File: src/rtl/lfsr_decrypt_ctrl_if.sv
// Signal bundle between the decrypt controller and its datapath
// (dat_mem plus the six-LFSR bank), with the host start/status lines.
interface lfsr_decrypt_ctrl_if;
  logic        start;
  logic [7:0]  data_out;
  logic [35:0] lfsr_state;
  logic [7:0]  raddr;
  logic [7:0]  waddr;
  logic        wr_en;
  logic [7:0]  data_in;
  logic        load_lfsr;
  logic        lfsr_en;
  logic [2:0]  tap_sel;
  logic [3:0]  pad_ct;
  logic        busy;
  logic        done;
  logic        err;

  // Environment side: host, memory and LFSR bank
  modport master (
    output start, data_out, lfsr_state,
    input  raddr, waddr, wr_en, data_in, load_lfsr, lfsr_en,
           tap_sel, pad_ct, busy, done, err
  );

  // Controller side
  modport slave (
    input  start, data_out, lfsr_state,
    output raddr, waddr, wr_en, data_in, load_lfsr, lfsr_en,
           tap_sel, pad_ct, busy, done, err
  );
endinterface

File: src/rtl/lfsr_decrypt_ctrl.sv
// Sequencer for LFSR stream decryption: seeds six candidate LFSRs from the
// first ciphertext symbol, trains them over the preamble, identifies the
// tap pattern, then streams plaintext to memory with leading pads moved
// to the tail of a fixed-length output block.
module lfsr_decrypt_ctrl #(
  parameter int unsigned SRC_BASE = 64,
  parameter int unsigned DST_BASE = 0,
  parameter int unsigned MSG_LEN  = 64,
  parameter int unsigned PRE_LEN  = 7,
  parameter logic [7:0]  PAD      = 8'h5F,
  parameter logic [5:0]  KEY      = 6'h1F,
  parameter int unsigned MAX_PAD  = 15
) (
  input logic                 clk,
  input logic                 init_n,
  lfsr_decrypt_ctrl_if.slave  bus
);

  localparam int unsigned CW = 9;

  typedef enum logic [2:0] {
    S_IDLE, S_LOAD, S_TRAIN, S_DECRYPT, S_FILL, S_DONE
  } state_t;

  state_t        r_state;
  logic [CW-1:0] r_c;
  logic [7:0]    r_waddr;
  logic [2:0]    r_tap_sel;
  logic [3:0]    r_pad_ct;
  logic          r_err;
  logic          r_skip;

  logic [5:0]    w_st [8];
  logic [5:0]    w_ks;
  logic [5:0]    w_sym;
  logic [7:0]    w_dec;
  logic [7:0]    w_rd_addr;
  logic [2:0]    w_match_ct;
  logic [2:0]    w_match_idx;
  logic          w_drop;
  logic          w_last;

  logic [7:0]    w_raddr;
  logic          w_wr_en;
  logic [7:0]    w_data_in;
  logic          w_load_lfsr;
  logic          w_lfsr_en;
  logic          w_busy;
  logic          w_done;

  // Unpack the LFSR bank; unused slots 6/7 read as zero
  always_comb begin
    for (int i = 0; i < 8; i++) w_st[i] = '0;
    for (int i = 0; i < 6; i++) w_st[i] = bus.lfsr_state[6*i +: 6];
  end

  assign w_ks      = w_st[r_tap_sel];
  assign w_sym     = bus.data_out[5:0] ^ KEY;
  assign w_dec     = bus.data_out ^ {2'b00, w_ks};
  assign w_rd_addr = 8'(SRC_BASE) + r_c[7:0] - 8'd1;
  assign w_last    = (r_c == CW'(MSG_LEN));
  assign w_drop    = r_skip && (w_dec == PAD) && (r_pad_ct < 4'(MAX_PAD));

  // Count LFSR candidates whose state matches the current keystream symbol
  always_comb begin
    w_match_ct  = '0;
    w_match_idx = '0;
    for (int i = 0; i < 6; i++) begin
      if (w_st[i] == w_sym) begin
        w_match_ct  = w_match_ct + 3'd1;
        w_match_idx = 3'(i);
      end
    end
  end

  // Same-cycle memory/LFSR controls decoded from state
  always_comb begin
    w_raddr     = 8'(SRC_BASE);
    w_wr_en     = 1'b0;
    w_data_in   = w_dec;
    w_load_lfsr = 1'b0;
    w_lfsr_en   = 1'b0;
    w_busy      = 1'b1;
    w_done      = 1'b0;
    case (r_state)
      S_IDLE:    w_busy = 1'b0;
      S_LOAD:    w_load_lfsr = 1'b1;
      S_TRAIN: begin
        w_raddr   = w_rd_addr;
        w_lfsr_en = 1'b1;
      end
      S_DECRYPT: begin
        w_raddr   = w_rd_addr;
        w_lfsr_en = 1'b1;
        w_wr_en   = !w_drop;
      end
      S_FILL: begin
        w_wr_en   = 1'b1;
        w_data_in = PAD;
      end
      S_DONE: begin
        w_busy = 1'b0;
        w_done = 1'b1;
      end
      default: w_busy = 1'b0;
    endcase
  end

  // Sequencer state, counters and held status
  always_ff @(posedge clk or negedge init_n) begin
    if (!init_n) begin
      r_state   <= S_IDLE;
      r_c       <= '0;
      r_waddr   <= 8'(DST_BASE);
      r_tap_sel <= '0;
      r_pad_ct  <= '0;
      r_err     <= 1'b0;
      r_skip    <= 1'b0;
    end else begin
      case (r_state)
        S_IDLE: if (bus.start) r_state <= S_LOAD;
        S_LOAD: begin
          r_c      <= CW'(1);
          r_pad_ct <= '0;
          r_err    <= 1'b0;
          r_waddr  <= 8'(DST_BASE);
          r_skip   <= 1'b1;
          r_state  <= S_TRAIN;
        end
        S_TRAIN: begin
          r_c <= r_c + CW'(1);
          if (r_c == CW'(PRE_LEN)) begin
            if (w_match_ct == 3'd1) begin
              r_tap_sel <= w_match_idx;
              r_state   <= S_DECRYPT;
            end else begin
              r_err   <= 1'b1;
              r_state <= S_DONE;
            end
          end
        end
        S_DECRYPT: begin
          r_c <= r_c + CW'(1);
          if (w_drop) begin
            r_pad_ct <= r_pad_ct + 4'd1;
          end else begin
            r_skip  <= 1'b0;
            r_waddr <= r_waddr + 8'd1;
          end
          if (w_last) begin
            r_c     <= CW'(1);
            r_state <= (w_drop || (r_pad_ct != 4'd0)) ? S_FILL : S_DONE;
          end
        end
        S_FILL: begin
          r_waddr <= r_waddr + 8'd1;
          r_c     <= r_c + CW'(1);
          if (r_c == CW'(r_pad_ct)) r_state <= S_DONE;
        end
        S_DONE: if (!bus.start) r_state <= S_IDLE;
        default: r_state <= S_IDLE;
      endcase
    end
  end

  assign bus.raddr     = w_raddr;
  assign bus.waddr     = r_waddr;
  assign bus.wr_en     = w_wr_en;
  assign bus.data_in   = w_data_in;
  assign bus.load_lfsr = w_load_lfsr;
  assign bus.lfsr_en   = w_lfsr_en;
  assign bus.tap_sel   = r_tap_sel;
  assign bus.pad_ct    = r_pad_ct;
  assign bus.busy      = w_busy;
  assign bus.done      = w_done;
  assign bus.err       = r_err;

endmodule

File: src/flat_wrapper.sv
// flat-port wrapper written by rule: the top's interface ports become plain ports
module lfsr_decrypt_ctrl_flat 
#(
  parameter int unsigned SRC_BASE = 64,
  parameter int unsigned DST_BASE = 0,
  parameter int unsigned MSG_LEN  = 64,
  parameter int unsigned PRE_LEN  = 7,
  parameter logic [7:0]  PAD      = 8'h5F,
  parameter logic [5:0]  KEY      = 6'h1F,
  parameter int unsigned MAX_PAD  = 15
)
  (clk, init_n, bus_start, bus_data_out, bus_lfsr_state, bus_raddr, bus_waddr, bus_wr_en, bus_data_in, bus_load_lfsr, bus_lfsr_en, bus_tap_sel, bus_pad_ct, bus_busy, bus_done, bus_err);
  lfsr_decrypt_ctrl_if bus_i ();
  input logic clk;
  input logic init_n;
  input wire logic [$bits(bus_i.start)-1:0] bus_start;
  input wire logic [$bits(bus_i.data_out)-1:0] bus_data_out;
  input wire logic [$bits(bus_i.lfsr_state)-1:0] bus_lfsr_state;
  output wire logic [$bits(bus_i.raddr)-1:0] bus_raddr;
  output wire logic [$bits(bus_i.waddr)-1:0] bus_waddr;
  output wire logic [$bits(bus_i.wr_en)-1:0] bus_wr_en;
  output wire logic [$bits(bus_i.data_in)-1:0] bus_data_in;
  output wire logic [$bits(bus_i.load_lfsr)-1:0] bus_load_lfsr;
  output wire logic [$bits(bus_i.lfsr_en)-1:0] bus_lfsr_en;
  output wire logic [$bits(bus_i.tap_sel)-1:0] bus_tap_sel;
  output wire logic [$bits(bus_i.pad_ct)-1:0] bus_pad_ct;
  output wire logic [$bits(bus_i.busy)-1:0] bus_busy;
  output wire logic [$bits(bus_i.done)-1:0] bus_done;
  output wire logic [$bits(bus_i.err)-1:0] bus_err;
  assign bus_i.start = bus_start;
  assign bus_i.data_out = bus_data_out;
  assign bus_i.lfsr_state = bus_lfsr_state;
  assign bus_raddr = bus_i.raddr;
  assign bus_waddr = bus_i.waddr;
  assign bus_wr_en = bus_i.wr_en;
  assign bus_data_in = bus_i.data_in;
  assign bus_load_lfsr = bus_i.load_lfsr;
  assign bus_lfsr_en = bus_i.lfsr_en;
  assign bus_tap_sel = bus_i.tap_sel;
  assign bus_pad_ct = bus_i.pad_ct;
  assign bus_busy = bus_i.busy;
  assign bus_done = bus_i.done;
  assign bus_err = bus_i.err;
  lfsr_decrypt_ctrl #(.SRC_BASE(SRC_BASE), .DST_BASE(DST_BASE), .MSG_LEN(MSG_LEN), .PRE_LEN(PRE_LEN), .PAD(PAD), .KEY(KEY), .MAX_PAD(MAX_PAD)) u_core (.clk(clk), .init_n(init_n), .bus(bus_i));
endmodule
File: config.mk
export PLATFORM = ihp-sg13g2
export DESIGN_NAME = lfsr_decrypt_ctrl_flat
export DESIGN_NICKNAME = d
export VERILOG_FILES = /design/src/rtl/lfsr_decrypt_ctrl_if.sv /design/src/rtl/lfsr_decrypt_ctrl.sv /design/src/flat_wrapper.sv
export SDC_FILE = /design/constraint.sdc
export NUM_CORES = 1
export LEC_CHECK = 0
export BUFFER_PORTS_ARGS = -buffer_cell sg13g2_buf_4
export CORE_MARGIN = 24
export CORE_UTILIZATION = 50
export DETAILED_ROUTE_END_ITERATION = 12
export PLACE_DENSITY = 0.74
export SKIP_LAST_GASP = 1
export SYNTH_ARGS = -nofsm -noshare
export SYNTH_HDL_FRONTEND = slang
export SYNTH_SLANG_ARGS = --single-unit
File: constraint.sdc
create_clock -name clk -period 1.94 [get_ports clk]
set_clock_uncertainty 0.1 [all_clocks]
set_input_delay 0.291 -clock clk [delete_from_list [all_inputs] [get_ports clk]]
set_output_delay 0.291 -clock clk [all_outputs]
set_load 0.05 [all_outputs]
==> impl_results.md <==
* I/O Buffers at 83
* Hold Buf Count CTS at 0
* Routed wire length at 14000 um
* Worst hold path type: input port to asynchronous set/reset pin
* H-tree Lvls at 3
* Placement Setup Slack at -1.96 ps
* Max Cap Viol at 0
* Power share of the combinational group at 55.1%
* CP top delay family: compound AO/OA/AOI/OAI gates
* WP data required at 1550 ps
* CTS tree: built
* Crit-path max cell delay at roughly 210 ps
* Avg Vias per Cell at roughly 6.4
* Xor and xnor area share after synthesis at 15.0%
* Lkg Pwr at approximately 290 nW
* Num ports at 84
* Synth unique cells at 37
* Layout Cells excl Fill at about 500
* WS Path Type: flip-flop to output port
* Worst Max-Slew Pin Slew at 412 ps
* DRC Markers at 0
* GPL Wtd Cong at 0.581
* Worst setup EP type: output port
* Synth Register Bits at 29
* Clk buf depth at 2
* Area Growth Syn to Fin at 22.9%
* DR iter-0 viols at around 300
* Main combinational cell family by area after synthesis: simple AND/OR/NAND/NOR gates
* DP HPWL at about 11000 um
* Fmax at about 0.51 GHz
* RSZ-0062 raised after global routing: yes
* Vias in the first global route at 3237
* Mux cell area share after synthesis at roughly 6.9%
* Pint at roughly 1.9 mW
* Vias at about 3200
* Initial antenna violation count at 0
* Failing checks: negative setup slack
* Power share of the clock group at a little over a tenth
* Power density over cell area at roughly 460 nW/um2
* GRT Total Usage at a little over 8%
* Peak fanout along the critical path at 8
* Slowest stage cell, crit path: dfrbpq_2
* FF-to-FF path depth at 12
* Final Hold Violating Endpoints at 0
* Register area share after synthesis at between 20% and 30%
* Synth Net Count at approximately 450
* Post-route ant nets at 0
* CTS sink cnt at 29
* Dominant synthesized flop cell: dfrbpq_1
* # placed instances at approximately 480
* Total Power at around 3.2 mW
* Chip Height at between 150 and 200 um
* Max Slew Vio Count at 0
* Wire per inst at about 28 um
* Core Footprint at 10800 um2
* Grt ovf at 0
* Metal3 wire len at approximately 6400 um
* TAP cells at 0
* Simple-gate share of the synthesized area at a little under a third
* Synthesis Warnings at 1
* Synthesized instance count at 402
* CTS root buf: buf_4
* Ant. Diodes at 0
* Setup WS post-layout at -21.6 ps
* Worst Path Arrival at between 1500 and 2000 ps
* Critical path's most frequent cell: buf_8
* Net Sw Power at ~1.3 mW
* Max-fanout violation count at 0
* Starting Density at between 50% and 60%
* Max VDD drop at about 7.4 mV
* Reg2reg setup slack at 60 ps
* Die area at ~24000 um2
* Global-route wire length before repair at roughly 22000 um
* Crit-path cells: buf_8 > mux2_1 > and2_1 > a221oi_1 > xor2_1 > nand4_1 > a21o_1 > buf_8
* DR pass1 iterations at 4
* Die width at 154 um
* Later-pin clock latency in the skew report at around 220 ps
* Number of CTS-inserted buffers at 9
* Period utilization at 101%
* Fin nets at roughly 550
* Metal4 WL at 498 um
* Worst path bufs/invs at 2
* Relative slew slack at between 80% and 90%
* Reg2reg start: u_core.bus.tap_sel[0]
* Clock-pin slew on the worst setup and hold paths at approximately 40 ps
* FP Rows at 27
* Complex-gate fraction of the synthesized area at ~13%
* Mean post-synth cell area at approximately 14 um2
* Fin crit period at about 2000 ps
* Final core occ at between 60% and 70%
* Share of cells above drive strength 1 at approximately a quarter
* Metal2 wire length at just over 7000 um
* Final setup vio count at 1
* Synthesized area at roughly 5600 um2
* Switching share of total power at 41.5%
* Status: finished, violations left
* Worst R2R End: u_core.bus.pad_ct[0]
* Share of total power in sequential cells at roughly a third
* Largest net degree at the start of global routing at 9
* Worst Setup Start Kind: flip-flop
Yosys cell counts (all sizes together) (8+ instances only):
cell	count	share of area, %
nor3	13	2.1
inv	16	1.6
mux2	15	4.8
xnor2	40	10
buf	37	8.3
xor2	18	4.6
nand4	8	1.5
nand2b	8	1.3
a21oi	20	3.6
nand3	16	2.6
a221oi	9	2.3
nor2	43	5.6
nand2	28	3.7
or4	8	2.1
and2	11	1.8
o21ai	23	3.7
and3	11	2.5
a22oi	9	1.7
nor4	11	2.9
dfrbpq	29	25
worst register-to-register path, stage delays in order, from the launching register on:
cell and delay [ps]:
dfrbpq_2 210, buf_8 100, mux2_1 180, and2_1 110, a221oi_1 130, xor2_1 180, nand4_1 180, buf_1 100
buf_2 110, buf_2 110, buf_2 100, a21oi_1 90, o21ai_1 70
sequential cells by signal, indices dropped and copies added, names as in the netlist:
signal / count
u_core.r_c: 9
u_core.bus.waddr: 8
u_core.bus.pad_ct: 4
u_core.bus.tap_sel: 3
u_core.r_state: 3
u_core.bus.err: 1
u_core.r_skip: 1
stage by stage:
step	cell area, um2	hold slack (ps)	setup TNS (ps)
2_1_floorplan	5620	193	0
3_3_place_gp	6610	194	0
3_5_place_dp	6610	205	-1.96
4_1_cts	6880	159	0
5_1_grt	6910	142	-119
6_report	6910	171	-21.6
layout make-up:
cell class | count | area [um2]
inverters | 16 | 88.9
multi-input cells | 320 | 3650
fillers | 592 | 3870
clock buffers | 9 | 131
flip-flops and latches | 29 | 1420
clock inverters | 3 | 16.3
repair buffers | 124 | 1590
worst max path at each step:
stage,start,to,slack (ps),cells after the start
final,u_core.bus.tap_sel[0],bus_wr_en,-20,8
after global routing,u_core.bus.tap_sel[1],bus_wr_en,-100,8
after CTS,u_core.bus.tap_sel[0],bus_wr_en,2,9
after detailed placement,u_core.bus.tap_sel[0],u_core.bus.pad_ct[0],-2,11
after global placement,u_core.bus.tap_sel[0],u_core.bus.waddr[5],50,10
after floorplan,u_core.bus.tap_sel[0],bus_wr_en,20,8
power by group through the flow:
stage / registers, mW / clock network [mW] / logic (mW)
after floorplan: 1.10 / 0 / 1.24
after global placement: 1.10 / 0 / 1.66
after detailed placement: 1.10 / 0 / 1.68
after CTS: 1.10 / 0.341 / 1.74
after global routing: 1.12 / 0.374 / 1.91
final: 1.10 / 0.333 / 1.75
what timing repair did:
action / 4_1_cts / 5_1_grt
pin swaps: 6 / 1
gates resized for setup: 9 / 3
setup buffers: 8 / 3
endpoints found under the setup margin: 5 / 8
per-layer routing:
layer | share of wire, % | vias up | global-route usage (%)
Metal1 | - | 1624 | -
Metal4 | 3.6 | 3 | 0
Metal5 | 0.064 | - | 0
Metal3 | 46 | 88 | 12.7
Metal2 | 51 | 1509 | 20.6
layout by cell type, fill, tap and decap left out, types with 3 or more instances in the layout:
cell / count
inv_1: 18
nand2_1: 27
a21oi_2: 4
nor3_1: 12
buf_2: 5
or4_1: 8
mux4_1: 3
dfrbpq_1: 27
nand4_1: 8
a21oi_1: 16
and2_1: 11
and3_1: 11
and4_1: 5
a221oi_1: 9
nor4_2: 4
buf_4: 90
or2_1: 7
xnor2_1: 40
nor4_1: 7
xor2_1: 18
nand2b_1: 8
nor2_1: 42
a21o_1: 6
a22oi_1: 9
o21ai_1: 23
nand3b_1: 3
nand3_1: 16
buf_8: 6
buf_1: 32
mux2_1: 15
kinds of logic (layout without fill, tap and decap cells):
family | count (synthesis) | count (layout)
flops | 29 | 29
compound gates | 67 | 67
buf+inv | 53 | 152
xor+xnor | 58 | 58
mux | 18 | 18
simple gates | 177 | 177
(Power assumes the default switching activity.)
